<file path="src/rtl/uart_rx_frame_if.sv">
// uart_rx_frame_if: serial input, frame config and received-word outputs
// of the UART receive framer.
// Ports: RX_IN, PRESCALE, PAR_EN, PAR_TYP (to receiver);
//        P_DATA, DATA_VALID, PAR_ERR, STP_ERR (from receiver).
interface uart_rx_frame_if #(
    parameter int DATA_WIDTH = 8
);
    logic                  RX_IN;
    logic [5:0]            PRESCALE;
    logic                  PAR_EN;
    logic                  PAR_TYP;
    logic [DATA_WIDTH-1:0] P_DATA;
    logic                  DATA_VALID;
    logic                  PAR_ERR;
    logic                  STP_ERR;

    modport master (
        output RX_IN, PRESCALE, PAR_EN, PAR_TYP,
        input  P_DATA, DATA_VALID, PAR_ERR, STP_ERR
    );

    modport slave (
        input  RX_IN, PRESCALE, PAR_EN, PAR_TYP,
        output P_DATA, DATA_VALID, PAR_ERR, STP_ERR
    );
endinterface

</file>
<file path="src/rtl/uart_rx_frame.sv">
// uart_rx_frame: oversampling UART receiver; start detect, LSB-first
// deserialisation, optional parity (0 even / 1 odd) and stop check.
// Ports: CLK, RST (async active-low), bus (uart_rx_frame_if.slave).
// Build option: UART_RX_MAJORITY_VOTE_EN -> 2-of-3 vote per bit.
module uart_rx_frame #(
    parameter int DATA_WIDTH = 8
) (
    input logic            CLK,
    input logic            RST,
    uart_rx_frame_if.slave bus
);
    typedef enum logic [2:0] {
        S_IDLE, S_START, S_DATA, S_PARITY, S_STOP
    } state_t;

    state_t                r_state;
    logic [1:0]            r_sync;
    logic [5:0]            r_edge_cnt;
    logic [3:0]            r_bit_cnt;
    logic [DATA_WIDTH-1:0] r_shift;
    logic [5:0]            r_presc;
    logic                  r_par_en;
    logic                  r_par_typ;
    logic                  r_par_bad;
    logic [DATA_WIDTH-1:0] r_p_data;
    logic                  r_dv;
    logic                  r_pe;
    logic                  r_se;

    logic                  w_rx;
    logic [5:0]            w_half;
    logic                  w_dec;
    logic                  w_last;
    logic                  w_bit;
    logic                  w_par_exp;

    assign w_rx      = r_sync[1];
    assign w_half    = {1'b0, r_presc[5:1]};
    assign w_dec     = (r_edge_cnt == w_half);
    assign w_last    = (r_edge_cnt == 6'(r_presc - 6'd1));
    assign w_par_exp = r_par_typ ? ~^r_shift : ^r_shift;

`ifdef UART_RX_MAJORITY_VOTE_EN
    logic r_s0;
    logic r_s1;

    // The two samples leading up to the decision point.
    always_ff @(posedge CLK or negedge RST) begin
        if (!RST) begin
            r_s0 <= 1'b1;
            r_s1 <= 1'b1;
        end else begin
            if (r_edge_cnt == 6'(w_half - 6'd2)) r_s0 <= w_rx;
            if (r_edge_cnt == 6'(w_half - 6'd1)) r_s1 <= w_rx;
        end
    end

    assign w_bit = (r_s0 & r_s1) | (r_s0 & w_rx) | (r_s1 & w_rx);
`else
    assign w_bit = w_rx;
`endif

    always_ff @(posedge CLK or negedge RST) begin
        if (!RST) r_sync <= 2'b11;
        else      r_sync <= {r_sync[0], bus.RX_IN};
    end

    always_ff @(posedge CLK or negedge RST) begin
        if (!RST) begin
            r_state    <= S_IDLE;
            r_edge_cnt <= '0;
            r_bit_cnt  <= '0;
            r_shift    <= '0;
            r_presc    <= '0;
            r_par_en   <= 1'b0;
            r_par_typ  <= 1'b0;
            r_par_bad  <= 1'b0;
            r_p_data   <= '0;
            r_dv       <= 1'b0;
            r_pe       <= 1'b0;
            r_se       <= 1'b0;
        end else begin
            r_dv <= 1'b0;
            r_pe <= 1'b0;
            r_se <= 1'b0;
            unique case (r_state)
                S_IDLE: begin
                    r_edge_cnt <= '0;
                    r_bit_cnt  <= '0;
                    if (!w_rx) begin
                        r_state   <= S_START;
                        r_presc   <= bus.PRESCALE;
                        r_par_en  <= bus.PAR_EN;
                        r_par_typ <= bus.PAR_TYP;
                        r_par_bad <= 1'b0;
                    end
                end
                S_START: begin
                    if (w_dec && w_bit) begin
                        r_state    <= S_IDLE;
                        r_edge_cnt <= '0;
                    end else if (w_last) begin
                        r_state    <= S_DATA;
                        r_edge_cnt <= '0;
                    end else begin
                        r_edge_cnt <= 6'(r_edge_cnt + 6'd1);
                    end
                end
                S_DATA: begin
                    // Shift in at the MSB so the first bit ends at the LSB.
                    if (w_dec) r_shift <= {w_bit, r_shift[DATA_WIDTH-1:1]};
                    if (w_last) begin
                        r_edge_cnt <= '0;
                        if (r_bit_cnt == 4'(DATA_WIDTH - 1)) begin
                            r_bit_cnt <= '0;
                            r_state   <= r_par_en ? S_PARITY : S_STOP;
                        end else begin
                            r_bit_cnt <= 4'(r_bit_cnt + 4'd1);
                        end
                    end else begin
                        r_edge_cnt <= 6'(r_edge_cnt + 6'd1);
                    end
                end
                S_PARITY: begin
                    if (w_dec) r_par_bad <= (w_bit != w_par_exp);
                    if (w_last) begin
                        r_edge_cnt <= '0;
                        r_state    <= S_STOP;
                    end else begin
                        r_edge_cnt <= 6'(r_edge_cnt + 6'd1);
                    end
                end
                S_STOP: begin
                    // Leave at mid stop bit so an immediate start is caught.
                    if (w_dec) begin
                        r_state    <= S_IDLE;
                        r_edge_cnt <= '0;
                        r_se       <= ~w_bit;
                        r_pe       <= r_par_bad;
                        if (w_bit && !r_par_bad) begin
                            r_dv     <= 1'b1;
                            r_p_data <= r_shift;
                        end
                    end else begin
                        r_edge_cnt <= 6'(r_edge_cnt + 6'd1);
                    end
                end
                default: begin
                    r_state    <= S_IDLE;
                    r_edge_cnt <= '0;
                end
            endcase
        end
    end

    assign bus.P_DATA     = r_p_data;
    assign bus.DATA_VALID = r_dv;
    assign bus.PAR_ERR    = r_pe;
    assign bus.STP_ERR    = r_se;
endmodule

</file>
<file path="src/flat_wrapper.sv">
// flat-port wrapper written by rule: the top's interface ports become plain ports
module uart_rx_frame_flat 
#(
    parameter int DATA_WIDTH = 8
)
  (CLK, RST, bus_RX_IN, bus_PRESCALE, bus_PAR_EN, bus_PAR_TYP, bus_P_DATA, bus_DATA_VALID, bus_PAR_ERR, bus_STP_ERR);
  uart_rx_frame_if #(.DATA_WIDTH(DATA_WIDTH)) bus_i ();
  input logic CLK;
  input logic RST;
  input wire logic [$bits(bus_i.RX_IN)-1:0] bus_RX_IN;
  input wire logic [$bits(bus_i.PRESCALE)-1:0] bus_PRESCALE;
  input wire logic [$bits(bus_i.PAR_EN)-1:0] bus_PAR_EN;
  input wire logic [$bits(bus_i.PAR_TYP)-1:0] bus_PAR_TYP;
  output wire logic [$bits(bus_i.P_DATA)-1:0] bus_P_DATA;
  output wire logic [$bits(bus_i.DATA_VALID)-1:0] bus_DATA_VALID;
  output wire logic [$bits(bus_i.PAR_ERR)-1:0] bus_PAR_ERR;
  output wire logic [$bits(bus_i.STP_ERR)-1:0] bus_STP_ERR;
  assign bus_i.RX_IN = bus_RX_IN;
  assign bus_i.PRESCALE = bus_PRESCALE;
  assign bus_i.PAR_EN = bus_PAR_EN;
  assign bus_i.PAR_TYP = bus_PAR_TYP;
  assign bus_P_DATA = bus_i.P_DATA;
  assign bus_DATA_VALID = bus_i.DATA_VALID;
  assign bus_PAR_ERR = bus_i.PAR_ERR;
  assign bus_STP_ERR = bus_i.STP_ERR;
  uart_rx_frame #(.DATA_WIDTH(DATA_WIDTH)) u_core (.CLK(CLK), .RST(RST), .bus(bus_i));
endmodule
</file>
<file path="config.mk">
export PLATFORM = asap7
export DESIGN_NAME = uart_rx_frame_flat
export DESIGN_NICKNAME = d
export VERILOG_FILES = /design/src/rtl/uart_rx_frame_if.sv /design/src/rtl/uart_rx_frame.sv /design/src/flat_wrapper.sv
export SDC_FILE = /design/constraint.sdc
export NUM_CORES = 1
export LEC_CHECK = 0
export BUFFER_PORTS_ARGS = -buffer_cell BUFx2_ASAP7_75t_R
export CORE_MARGIN = 1.5
export CORE_UTILIZATION = 25
export CORNER = WC
export DETAILED_ROUTE_END_ITERATION = 12
export PLACE_DENSITY = 0.54
export SYNTH_ARGS = -nofsm -noshare
export SYNTH_HDL_FRONTEND = slang
export SYNTH_SLANG_ARGS = --single-unit
</file>
<file path="constraint.sdc">
# times in ps, capacitances in fF
create_clock -name CLK -period 782 [get_ports CLK]
set_clock_uncertainty 5 [all_clocks]
set_input_delay 195.5 -clock CLK [delete_from_list [all_inputs] [get_ports CLK]]
set_output_delay 195.5 -clock CLK [all_outputs]
set_load 0.5 [all_outputs]
</file>
Yosys cells after proc, flatten, opt, wreduce, memory -nomap -nowiden
Cells that the tools add are included.
{ "totals": {"register_bits": 43, "in_bits": 11, "out_inout_bits": 11, "word_cells": 74} }
{ "op_classes": {"addsub": 3, "eq_ne": 15, "mux": 27, "n_bitwise": 1, "reduce_logical": 15} }
{ "op_table": {"columns": ["operator", "count"], "rows": [
  ["3-bit two-way mux", 8],
  ["6-bit two-way mux", 3],
  ["6-bit case mux with 3 select lines", 1],
  ["3-bit case mux with 5 select lines", 1],
  ["1-bit two-way mux", 10],
  ["2-bit by 1-bit inequality test with 1-bit output, second input constant", 5],
  ["4-bit two-way mux", 2],
  ["4-bit case mux with 2 select lines", 1],
  ["8-bit XNOR reduction", 1],
  ["8-bit XOR reduction", 1],
  ["6-bit by 1-bit adder with 6-bit output, second input constant", 1],
  ["3-bit by 2-bit equality test with 1-bit output, second input constant", 2],
  ["6-bit by 5-bit equality test with 1-bit output", 1],
  ["6-bit equality test", 1],
  ["2-bit AND reduction", 3],
  ["3-bit AND reduction", 2],
  ["6-bit AND reduction", 1],
  ["6-bit by 1-bit subtractor with 6-bit output, second input constant", 1],
  ["4-bit by 1-bit adder with 4-bit output, second input constant", 1],
  ["4-bit by 3-bit equality test with 1-bit output, second input constant", 1],
  ["2-bit nonzero test", 2],
  ["3-bit by 1-bit equality test with 1-bit output, second input constant", 1],
  ["3-bit equality test, second input constant", 1],
  ["3-bit zero test", 1],
  ["other kinds (8)", 9]
]} }

Depth between registers and ports, before layout
Gate-level depths: netlist of run 1.
{ "logic_depth": {"ltp_word": 5, "depth_mapped": 8, "mapped_depth_nobuf": 6} }

Worst setup path after synthesis of run 1
Ideal clock, no wire load.
{ "synth_timing": {"path_kind": "flip-flop to flip-flop", "startpoint": "register u_core.r_edge_cnt[1]", "endpoint": "register u_core.r_p_data[1] (netlist: u_core.bus.P_DATA[1])", "setup_ps": 34.0, "arrival_time_ps": 436.9, "required_ps": 743.0, "setup_slack_ps": 306.1, "stages_incl_launch_ff": 8, "n_path_buf": 2, "period_less_slack_ps": 475.9, "path_cell_list": "DFFASRHQNx1 -> XOR2x2 -> AO211x2 -> NOR3x1 -> AND4x1 -> BUFx3 -> BUFx6f -> OA21x2"} }
{ "synth_between": {"elab_chain_cells": 2} }
{ "synth_lines": {"columns": ["item", "line_no", "text"], "rows": [
  ["start: declaration", "uart_rx_frame.sv:18", "logic [5:0] r_edge_cnt;"],
  ["start signal: assignment", "uart_rx_frame.sv:106", "r_edge_cnt <= 6'(r_edge_cnt + 6'd1);"],
  ["start signal: assignment", "uart_rx_frame.sv:121", "r_edge_cnt <= 6'(r_edge_cnt + 6'd1);"],
  ["start signal: assignment", "uart_rx_frame.sv:130", "r_edge_cnt <= 6'(r_edge_cnt + 6'd1);"],
  ["6-bit by 5-bit equality test with 1-bit output", "uart_rx_frame.sv:39", "assign w_dec = (r_edge_cnt == w_half);"],
  ["3-bit AND reduction (no source line)", null, null],
  ["end signal: assignment", "uart_rx_frame.sv:142", "r_p_data <= r_shift;"],
  ["end: declaration", "uart_rx_frame.sv:25", "logic [DATA_WIDTH-1:0] r_p_data;"]
]} }
No other way between the ends.
A chain may end at the register's enable or synchronous reset.

Worst setup path in the final report of run 1
{ "layout_timing": {"startpoint": "register u_core.r_edge_cnt[1]", "endpoint": "register u_core.r_p_data[3] (netlist: u_core.bus.P_DATA[3])"} }
Same word-level chain as after synthesis.

==> results by group, run 1 <==
Status
  – Status: completed

Floorplanning
  – # rows: 43
  – Die width: 14.75 um
  – Ports: 22
  – Starting density of the core: 0.2536
  – Core ar.: 136.0 um^2
  – Die span in y: around 15 um
  – Die ar.: 217.4 um^2

Power
  – Tot Pwr: 234.1 uW
  – PwrDens: 5758 nW/um^2
  – Max VDD drop: 1.164 mV
  – Leakage power of the design: between 300 and 400 nW

Setup path
  – Worst Path Buf+Inv: 0
  – Setup crit end kind: flip-flop
  – CP max FO: 17
  – WP data arrival: around 600 ps
  – Startpoint Class: flip-flop
  – Crit path depth: 5
  – Largest stage delay, worst path: 147 ps
  – Top Family by Delay on Critical Path: simple AND/OR/NAND/NOR gates
  – CP Cell Sequence: XOR2x2 -> AO211x2 -> NOR3x1 -> AND4x1 -> OA21x2
  – CP startpoint: u_core.r_edge_cnt[1]
  – FF-to-FF path depth: 5
  – Crit-path slowest cell: AND4x1
  – Setup Crit Path Kind: reg2reg
  – Worst reg2reg path startpoint: u_core.r_edge_cnt[1]
  – Worst Path Required: 834 ps

Layout
  – N_diodes: 0
  – Multi-input gate area: 16.21 um^2
  – Post-layout net count: 302
  – Share of layout cells above drive strength 1: 0.2774
  – Fillers: about 640
  – Reg area: 16.30 um^2
  – Synth-to-Final Area Change: 17.88%
  – Layout Utilization: 0.2989

Timing
  – Setup_tns: 0 ps
  – Unrepaired setup endpoints after global routing: no
  – Post-route clock period utilization: 0.6965
  – Count of final setup violators: 0
  – Slew margin rel.: 0.3532
  – Worst slew pin tran: slightly above 200 ps
  – Setup ws final: 237.3 ps
  – Hold_ws: 61.41 ps
  – Post-route minimum period: 544.7 ps
  – Fin. max-slew vios: 0
  – Max Freq: 1836 MHz
  – Final hold violation count: 0

Routing
  – Starting DRC count in detailed routing: 55
  – WL M3: 244 um
  – DRC: 0
  – Antenna Nets Post-Route: 0
  – Routed M2 length: 255 um
  – Final wirelength: ~550 um
  – WL per Instance: 1.450 um
  – Via count: roughly 2100
  – Via/cell ratio: 5.481
  – DR top layer: M5
  – Routed wl M4: around 38 um
  – Drt first pass iters: 3

Clocking
  – Skew-Pair Late Insertion Delay: 83 ps
  – Root Buffer: BUFx4
  – CTS tree: built
  – H-tree depth: 2
  – Post-CTS sizing: 0
  – Worst-path clk slew: roughly 40 ps
  – Num Clock Sinks: 43
  – Cts hold-fix bufs: 0
  – Post-CTS Setup Bufs: 0
  – Number of buffers created by CTS: 5
  – Longest Clk Path Bufs: 2

Placed design
  – Place WS: between 200 and 250 ps
  – IO buf count: 21
  – Global placer's final weighted congestion: 0.5155
  – Hpwl dp: 419.6 um

Yosys
  – Area leader, netlist: DFFASRHQNx1
  – #FFs+latches synth: 43
  – Synth warnings: 1
  – Synth Instances: about 230
  – Post-synthesis sequential area ratio: 0.4725
  – Synth unique cells: 31
  – Synth top area share: 0.4725
  – Post-Syn Area: ~34 um^2
  – Syn_area_per_cell: approximately 0.15 um^2
  – Largest cells by area after synthesis: DFFASRHQNx1, XNOR2x2, NAND2x1

Global route
  – First-pass GRT wire length: roughly 940 um
  – GR Overflow Total: 0
  – Largest net degree at the start of global routing: 30
  – Gr usage total: 0.03374
  – Vias in the first global route: 1983

Worst hold path
  – Hold WC Path Type: reg2reg
  – Hold Crit Depth: 1
  – Worst hold start: u_core.r_sync[0]

Run
  – Maxcap violations: 0
stage by stage:
stage / cells / area (um^2)
floorplan: 269 / 36.33
global placement: 370 / 39.77
detailed placement: 370 / 39.77
CTS: 378 / 40.66
global route: 378 / 40.66
finish: 378 / 40.66
sequential cells by signal (all words and copies together) (netlist names):
signal                 count
u_core.r_bit_cnt           4
u_core.r_shift             8
u_core.bus.P_DATA          8
u_core.r_par_en            1
u_core.r_state             3
u_core.r_sync              2
u_core.bus.DATA_VALID      1
u_core.r_par_typ           1
u_core.r_edge_cnt          6
u_core.r_presc             6
u_core.bus.PAR_ERR         1
u_core.r_par_bad           1
u_core.bus.STP_ERR         1
routing by layer:
metal,vias up,track usage
M5,0,0.008434
M3,60,0.06240
M1,832,-
M7,-,0
M2,1171,0.07920
M6,0,0
M4,9,0.01550
kinds of logic (layout without fill, tap and decap cells):
| group | after synthesis | after routing | share of synthesized area |
|---|---|---|---|
| AOI/OAI and AO/OA | 51 | 51 | 0.1661 |
| xor gates and xnor gates | 21 | 21 | 0.09848 |
| buffers and inverters | 36 | 59 | 0.05621 |
| DFF | 43 | 43 | 0.4725 |
| other | 1 | 43 | 0.001268 |
| and+or+nand+nor | 75 | 75 | 0.2054 |
area by class of cell:
type / instances / area share
tie cells: 43 / 0.04625
flip-flops and latches: 43 / 0.4009
multi-input cells: 147 / 0.3987
repair buffers: 22 / 0.03944
inverters: 29 / 0.03119
clock inverters: 2 / 0.004303
well taps: 86 / 0.06167
clock buffers: 6 / 0.01757
where the power goes:
part	switching (mW)	internal [mW]	leakage, nW
Clock	0.0173	0.0143	15.3
Sequential	0.0236	0.0632	91.4
Combinational	0.0496	0.0657	258
layout by cell type, fill, tap and decap left out, drive strengths merged, types with 8 or more instances in the layout:
| master | instances |
|---|---|
| DFFASRHQN | 43 |
| TIEHI | 43 |
| INV | 31 |
| BUF | 28 |
| NAND2 | 17 |
| XNOR2 | 16 |
| AND2 | 15 |
| AO21 | 14 |
| OA21 | 12 |
| NOR2 | 10 |
| AOI21 | 10 |
| AND3 | 9 |
| OR3 | 8 |
final timing paths:
| kind | endpoint | slack, ps |
|---|---|---|
| min reg2reg | u_core.r_sync[1] | 61 |
| max in group asynchronous | u_core.r_par_bad | 475 |
| max reg2reg | u_core.bus.P_DATA[3] | 237 |
| max | u_core.bus.P_DATA[3] | 237 |
| min | u_core.r_sync[1] | 61 |
| min in group asynchronous | u_core.bus.P_DATA[5] | 135 |
cell usage after synthesis:
cell         count
XNOR2x2         14
NOR3x1           2
BUFx2            4
NOR2x1          10
INVx1           29
AO22x1           1
TIEHIx1          1
OAI21x1          5
OA21x2          12
AND3x1           9
AOI21x1         10
XNOR2x1          2
AND2x2          15
BUFx6f           2
DFFASRHQNx1     43
NAND3x1          3
AND5x1           1
OR3x1            8
AO221x1          1
OA211x2          2
OR2x2            1
AOI22x1          1
AO211x2          2
XOR2x2           5
AO32x1           2
AO21x1          14
NAND2x1         17
AND4x1           4
BUFx3            1
AOI211x1         1
OR4x1            5
worst reg2reg max path, stage by stage (launching register included):
cell	delay (ps)
DFFASRHQNx1	132
XOR2x2	61
AO211x2	39
NOR3x1	64
AND4x1	148
OA21x2	69
Note: power is estimated with default switching activity, not from simulation.
==> run 2: changes to the inputs <==
--- a/config.mk
+++ b/config.mk
@@ -5,12 +5,13 @@
 export SDC_FILE = /design/constraint.sdc
 export NUM_CORES = 1
 export LEC_CHECK = 0
+export ABC_AREA = 1
 export BUFFER_PORTS_ARGS = -buffer_cell BUFx2_ASAP7_75t_R
 export CORE_MARGIN = 1.5
 export CORE_UTILIZATION = 25
 export CORNER = WC
 export DETAILED_ROUTE_END_ITERATION = 12
-export PLACE_DENSITY = 0.54
+export PLACE_DENSITY = 0.55
 export SYNTH_ARGS = -nofsm -noshare
 export SYNTH_HDL_FRONTEND = slang
 export SYNTH_SLANG_ARGS = --single-unit
==> constraint.sdc (replaced) <==
# times in ps, capacitances in fF
create_clock -name CLK -period 460 [get_ports CLK]
set_clock_uncertainty 5 [all_clocks]
set_input_delay 115 -clock CLK [delete_from_list [all_inputs] [get_ports CLK]]
set_output_delay 115 -clock CLK [all_outputs]
set_load 0.5 [all_outputs]
==> results by group, run 2 <==
Clocking
  – Root Buffer: BUFx4
  – Longest Clk Path Bufs: 2 (unchanged)
  – Worst-path clk slew: 39 ps (about the same)
  – H-tree depth: 2 (unchanged)
  – Skew-Pair Late Insertion Delay: 83 ps (about the same)
  – Num Clock Sinks: 43 (unchanged)
  – CTS tree: built
  – Number of buffers created by CTS: 5 (unchanged)

Floorplanning
  – Starting density of the core: 0.2545 (+0.0009193)
  – # rows: 45 (+4.7%)
  – Die width: 15.34 um (+4.0%)
  – Die ar.: 235.3 um^2 (+8.2%)
  – Core ar.: 149.6 um^2 (+10%)
  – Ports: 22 (unchanged)
  – Die span in y: 15.34 um (+4.0%)

Layout
  – Reg area: 16.30 um^2 (unchanged)
  – Layout Utilization: 0.3103 (+0.01144)
  – N_diodes: 0 (unchanged)
  – Most common cell after layout, fill and taps aside: BUFx2
  – Synth-to-Final Area Change: 21.95%
  – Most frequent cells in the layout: BUFx2, DFFASRHQNx1, TIEHIx1
  – Fillers: 687 (+8.2%)
  – Multi-input gate area: 18.65 um^2 (+15%)
  – Post-layout net count: 365 (+21%)
  – Fin cells: 445 (+18%)
  – Share of layout cells above drive strength 1: 0.3070 (+0.02964)

Timing
  – Post-route minimum period: 462.3 ps (-82.37 ps)
  – Max Freq: 2163 MHz (+18%)
  – Count of final setup violators: 1 (+1)
  – Unrepaired setup endpoints after global routing: yes
  – Setup ws final: -2.303 ps (-239.6 ps)
  – Slew margin rel.: 0.5098 (+0.1566)
  – Fin. max-slew vios: 0 (unchanged)
  – Final hold violation count: 0 (unchanged)
  – Setup_tns: -2.303 ps (-2.303 ps)
  – Worst slew pin tran: 156.9 ps (-50.11 ps)
  – Post-route clock period utilization: 1.005 (+0.3085)
  – Hold_ws: 22.11 ps (-39.31 ps)

Worst hold path
  – Worst hold start: bus_RX_IN
  – Hold Crit Depth: 1 (unchanged)
  – Hold WC Path Type: in2reg
  – Hold EP: u_core.r_sync[0]

Yosys
  – Post-synthesis sequential area ratio: 0.4282 (-0.04434)
  – Largest cells by area after synthesis: DFFASRHQNx1, NOR2x1, NAND2x1
  – Synth Instances: 262 (+15%)
  – Count leader, synth: DFFASRHQNx1
  – Syn_area_per_cell: 0.1453 um^2 (-4.4%)
  – Synth warnings: 1 (unchanged)
  – Area leader, netlist: DFFASRHQNx1
  – Post-Syn Area: 38.07 um^2 (+10%)
  – Synth cell count leaders: DFFASRHQNx1, INVx1, NOR2x1
  – #FFs+latches synth: 43 (unchanged)
  – Synth unique cells: 28 (-9.7%)
  – Synth top area share: 0.4282 (-0.04434)
  – Synth Flop Type: DFFASRHQNx1
  – Ys async rst share: 1.000 (unchanged)

Routing
  – WL per Instance: 1.481 um (+2.1%)
  – Via count: 2431 (+17%)
  – Antenna Nets Post-Route: 0 (unchanged)
  – Via/cell ratio: 5.463 (-0.34%)
  – Final wirelength: 659 um (+20%)
  – DRC: 0 (unchanged)
  – Drt first pass iters: 4 (+1)
  – Starting DRC count in detailed routing: 70 (+27%)

Power
  – Switching Share: 0.4418 (+0.05498)
  – Leakage power of the design: 447.2 nW (+23%)
  – Clock power share: 0.127 (-0.008)
  – P_int: 210.1 uW (+47%)
  – Psw: 166.7 uW (+84%)
  – Comb power frac: 0.606 (+0.112)
  – Max VDD drop: 2.102 mV (+81%)
  – Sequential share of power: 0.267 (-0.104)
  – PwrDens: 8127 nW/um^2 (+41%)

Setup path
  – Worst reg2reg endpoint: u_core.r_edge_cnt[1]
  – FF-to-FF path depth: 11 (+6)
  – Worst reg2reg path startpoint: u_core.r_presc[1]
  – Startpoint Class: flip-flop
  – Worst Path Buf+Inv: 2 (+2)
  – Setup crit end kind: flip-flop
  – CP max FO: 6 (-11)
  – Setup slack on the worst flop-to-flop path: -2 ps (-240 ps)
  – Top Family by Delay on Critical Path: simple AND/OR/NAND/NOR gates
  – Crit-path slowest cell: DFFASRHQNx1
  – WP data arrival: 514 ps (-83 ps)
  – CP Cell Sequence: BUFx6f -> NAND2x2 -> NOR2x1 -> NAND2x1 -> NOR2x1 -> NOR2x1 -> NOR2x2 -> NAND2x2 -> AOI21x1 -> BUFx6f -> NOR2x2
  – Worst Path Required: 511 ps (-323 ps)
  – CP dominant cell by count: NOR2x1
  – Largest stage delay, worst path: 98 ps (-50 ps)
  – Setup Crit Path Kind: reg2reg

Status
  – Failing checks: setup timing
  – Status: finished with violations

Placed design
  – Hpwl dp: 509.7 um (+21%)
  – Global placer's final weighted congestion: 0.5553 (+7.7%)
  – Placed Instances: 428 (+16%)
  – IO buf count: 21 (unchanged)

Run
  – Maxcap violations: 0 (unchanged)

Global route
  – Gr usage total: 0.03589 (+0.002145)
  – Vias in the first global route: 2201 (+11%)
  – GR Overflow Total: 0 (unchanged)
  – First-pass GRT wire length: 1.071 mm (+14%)
  – Largest net degree at the start of global routing: 23 (-23%)
[run 2: changes by cell type in the layout (fill, tap and decap cells not counted), moves of 6 or more]
cell / delta
XNOR2x2: -7
AO21x1: +7
NOR2x1: +15
INVx1: +12
BUFx2: +22
XOR2x2: +7
AND2x2: -9
OAI21x1: +12
OA21x2: -6
[run 2: logic make-up after synthesis]
kind of cell,after synthesis,synth area share
and+or+nand+nor,87,0.2352
DFF,43,0.4282
AOI/OAI and AO/OA,57,0.1574
other,1,0.001149
buffers and inverters,53,0.08885
xor gates and xnor gates,21,0.08924
[run 2: area by class of cell]
| class | count | share of cell area |
|---|---|---|
| Multi-Input combinational cell | 165 | 0.4017 |
| Sequential cell | 43 | 0.3511 |
| Timing Repair Buffer | 53 | 0.09328 |
| Tap cell | 90 | 0.05653 |
| Inverter | 43 | 0.04114 |
| Tie cell | 43 | 0.04052 |
| Clock buffer | 6 | 0.01256 |
| Clock inverter | 2 | 0.003141 |
[run 2: metal layers]
metal / global-route usage / routed length [um] / up-vias / part of all wire
M5: 0.007742 / 14 / 0 / 0.021
M4: 0.01391 / 49 / 19 / 0.074
M7: 0 / 0 / - / 0
M2: 0.08889 / 290 / 1371 / 0.44
M1: - / - / 951 / -
M6: 0 / 0 / 0 / 0
M3: 0.06501 / 304 / 90 / 0.46
[run 2: worst max path at each step]
stage	cells after the start	startpoint	endpoint
detailed placement	10	u_core.r_presc[0]	u_core.r_state[0]
finish	11	u_core.r_presc[1]	u_core.r_edge_cnt[1]
CTS	10	u_core.r_presc[2]	u_core.r_edge_cnt[2]
floorplan	9	u_core.r_presc[2]	u_core.r_state[2]
global route	11	u_core.r_presc[1]	u_core.r_edge_cnt[4]
global placement	9	u_core.r_presc[0]	u_core.r_edge_cnt[4]
[run 2: stage by stage]
stage                     instance area (um^2)  power (mW)  setup slack [ps]
after floorplan                          39.91      0.2893             4.783
after global placement                   44.45      0.3099            -5.205
after detailed placement                 44.45      0.3096            -5.660
after CTS                                45.56      0.3628            -3.389
after global routing                     46.42      0.3964            -19.23
final                                    46.42      0.3773            -2.303
[run 2: timing repair]
action,4_1_cts,5_1_grt
setup buffers,5,4
pin swaps,16,22
hold buffers,0,0
gates cloned,0,0
endpoints found under the hold margin,0,0
setup endpoints to repair,9,18
resized for setup,0,9
[run 2: power by group through the flow]
stage	clock network [mW]	logic (mW)	registers [mW]
3_3_place_gp	0	0.207	0.103
6_report	0.0479	0.228	0.101
5_1_grt	0.0525	0.241	0.102
3_5_place_dp	0	0.207	0.103
2_1_floorplan	0	0.187	0.102
4_1_cts	0.0495	0.212	0.101
[run 2: worst register-to-register path: stages (launching register included)]
cell and delay (ps):
DFFASRHQNx1 98, BUFx6f 40, NAND2x2 30, NOR2x1 34, NAND2x1 35, NOR2x1 31
NOR2x1 29, NOR2x2 23, NAND2x2 21, AOI21x1 35, BUFx6f 42, NOR2x2 14
==> run 3: changes to the inputs <==
--- a/config.mk
+++ b/config.mk
@@ -11,7 +11,7 @@
 export CORE_UTILIZATION = 25
 export CORNER = WC
 export DETAILED_ROUTE_END_ITERATION = 12
-export PLACE_DENSITY = 0.55
+export PLACE_DENSITY = 0.54
 export SYNTH_ARGS = -nofsm -noshare
 export SYNTH_HDL_FRONTEND = slang
 export SYNTH_SLANG_ARGS = --single-unit
==> constraint.sdc (replaced) <==
# times in ps, capacitances in fF
create_clock -name CLK -period 540 [get_ports CLK]
set_clock_uncertainty 5 [all_clocks]
set_input_delay 135 -clock CLK [delete_from_list [all_inputs] [get_ports CLK]]
set_output_delay 135 -clock CLK [all_outputs]
set_load 0.5 [all_outputs]
==> results by group, run 3 (synthesis results as in run 2) <==
Status
  – Status: completed

Global route
  – Top Usage Layer GRT: M2
  – GR Overflow Total: 0 (unchanged)
  – Vias in the first global route: 2159 (-1.9%)
  – M4 usage in global routing: 0.01408 (+0.0001697)
  – Grt M2 use: 0.08824 (-0.0006411)
  – Gr usage total: 0.03587 (about the same)
  – First-pass GRT wire length: 1.074 mm (+0.28%)
  – GR Util M3: 0.06580 (+0.0007833)
  – Largest net degree at the start of global routing: 27 (+17%)

Floorplanning
  – Die width: 15.34 um (unchanged)
  – Die span in y: 15.34 um (unchanged)
  – Core ar.: 149.6 um^2 (unchanged)
  – Ports: 22 (unchanged)
  – Die ar.: 235.3 um^2 (unchanged)
  – Starting density of the core: 0.2545 (unchanged)
  – # rows: 45 (unchanged)

Setup path
  – Top Family by Delay on Critical Path: simple AND/OR/NAND/NOR gates
  – Setup slack on the worst flop-to-flop path: 38 ps (+41 ps)
  – Setup Crit Path Kind: reg2reg
  – Worst Path Buf+Inv: 0 (-2)
  – Crit-path slowest cell: DFFASRHQNx1
  – CP startpoint: u_core.r_presc[1]
  – Startpoint Class: flip-flop
  – Largest stage delay, worst path: 147 ps (+49 ps)
  – CP max FO: 7 (+1)
  – CP Cell Sequence: NAND2x2 -> NOR3x2 -> AOI21x1 -> NOR2x1 -> NOR2x2 -> NAND2x2 -> AOI21x1 -> NAND2x1 -> OAI21x1
  – Worst reg2reg path startpoint: u_core.r_presc[1]
  – WP data arrival: 549 ps (+35 ps)
  – Setup crit end kind: flip-flop
  – Worst Path Required: 587 ps (+76 ps)

Run
  – Maxcap violations: 0 (unchanged)

Routing
  – Via/cell ratio: 5.412 (-0.92%)
  – Antenna Nets Post-Route: 0 (unchanged)
  – WL M3: 304 um (unchanged)
  – Drt first pass iters: 4 (unchanged)
  – Final wirelength: 657 um (-0.30%)
  – Via count: 2257 (-7.2%)
  – Routed wl M4: 42 um (-14%)
  – Routed M2 length: 297 um (+2.4%)
  – Starting DRC count in detailed routing: 65 (-7.1%)
  – DRC: 0 (unchanged)
  – WL per Instance: 1.576 um (+6.4%)

Layout
  – Share of layout cells above drive strength 1: 0.2324 (-0.07463)
  – Synth-to-Final Area Change: 14.63%
  – Layout Utilization: 0.2917 (-0.01862)
  – Most frequent cells in the layout: DFFASRHQNx1, TIEHIx1, INVx1
  – N_diodes: 0 (unchanged)
  – Post-layout net count: 338 (-7.4%)

Clocking
  – Longest Clk Path Bufs: 2 (unchanged)
  – Num Clock Sinks: 43 (unchanged)
  – Post-CTS sizing: 0 (unchanged)
  – Cts hold-fix bufs: 0 (unchanged)
  – Number of buffers created by CTS: 5 (unchanged)
  – CTS tree: built
  – Skew-Pair Late Insertion Delay: 81 ps (-2 ps)
  – Root Buffer: BUFx4
  – Post-CTS Setup Bufs: 0 (-5)
  – Worst-path clk slew: 36 ps (-3 ps)
  – H-tree depth: 2 (unchanged)

Timing
  – Count of final setup violators: 0 (-1)
  – Fin. max-slew vios: 0 (unchanged)
  – Post-route minimum period: 501.6 ps (+39.26 ps)
  – Worst slew pin tran: 190.1 ps (+33.25 ps)
  – Hold_ws: 45.39 ps (+23.28 ps)
  – Slew margin rel.: 0.4058 (-0.1039)
  – Final hold violation count: 0 (unchanged)
  – Setup_tns: 0 ps (+2.303 ps)
  – Max Freq: 1994 MHz (-7.8%)
  – Unrepaired setup endpoints after global routing: no
  – Post-route clock period utilization: 0.9288 (-0.07619)

Power
  – Tot Pwr: 289.4 uW (-23%)
  – Max VDD drop: 1.503 mV (-29%)
  – Leakage power of the design: 395.0 nW (-12%)
  – PwrDens: 6632 nW/um^2 (-18%)

Placed design
  – Hpwl dp: 504.5 um (-1.0%)
  – Global placer's final weighted congestion: 0.5775 (+4.0%)
  – IO buf count: 21 (unchanged)

Worst hold path
  – Hold WC Path Type: in2reg
  – Worst hold start: bus_RX_IN
run 3: final cells by class:
class,count,area (um^2)
Clock buffer,6,0.5832
Clock inverter,1,0.07290
Fill cell,676,106.0
Inverter,43,1.910
Multi-Input combinational cell,165,18.34
Sequential cell,43,16.30
Tap cell,90,2.624
Tie cell,43,1.881
Timing Repair Buffer,26,1.925
run 3: metal layers:
metal  up-vias  part of all wire
M7           -                 0
M6           0                 0
M5           0             0.020
M4          14             0.064
M3          75              0.46
M2        1271              0.45
M1         897                 -
run 3: stage by stage:
stage                     instances  cell area [um^2]  setup WS (ps)
after global routing            417             43.64          18.90
after detailed placement        410             42.98          39.89
after global placement          410             42.98          48.15
after floorplan                 304             39.91          84.78
final                           417             43.64          38.44
after CTS                       417             43.64          35.48
run 3: power breakdown:
part	leakage (nW)	switching (mW)	internal, mW	total, mW
logic	298	0.0870	0.0707	0.158
registers	86.4	0.0216	0.0711	0.0928
clock network	10.3	0.0234	0.0152	0.0386
run 3: final timing paths:
path / endpoint / cells past startpoint
worst max register to register: u_core.r_state[2] / 9
max in group asynchronous: u_core.r_presc[2] / 2
min in group asynchronous: u_core.bus.P_DATA[6] / 1
worst min register to register: u_core.r_sync[1] / 1
worst max-delay path: u_core.r_state[2] / 9
worst min-delay path: u_core.r_sync[0] / 1
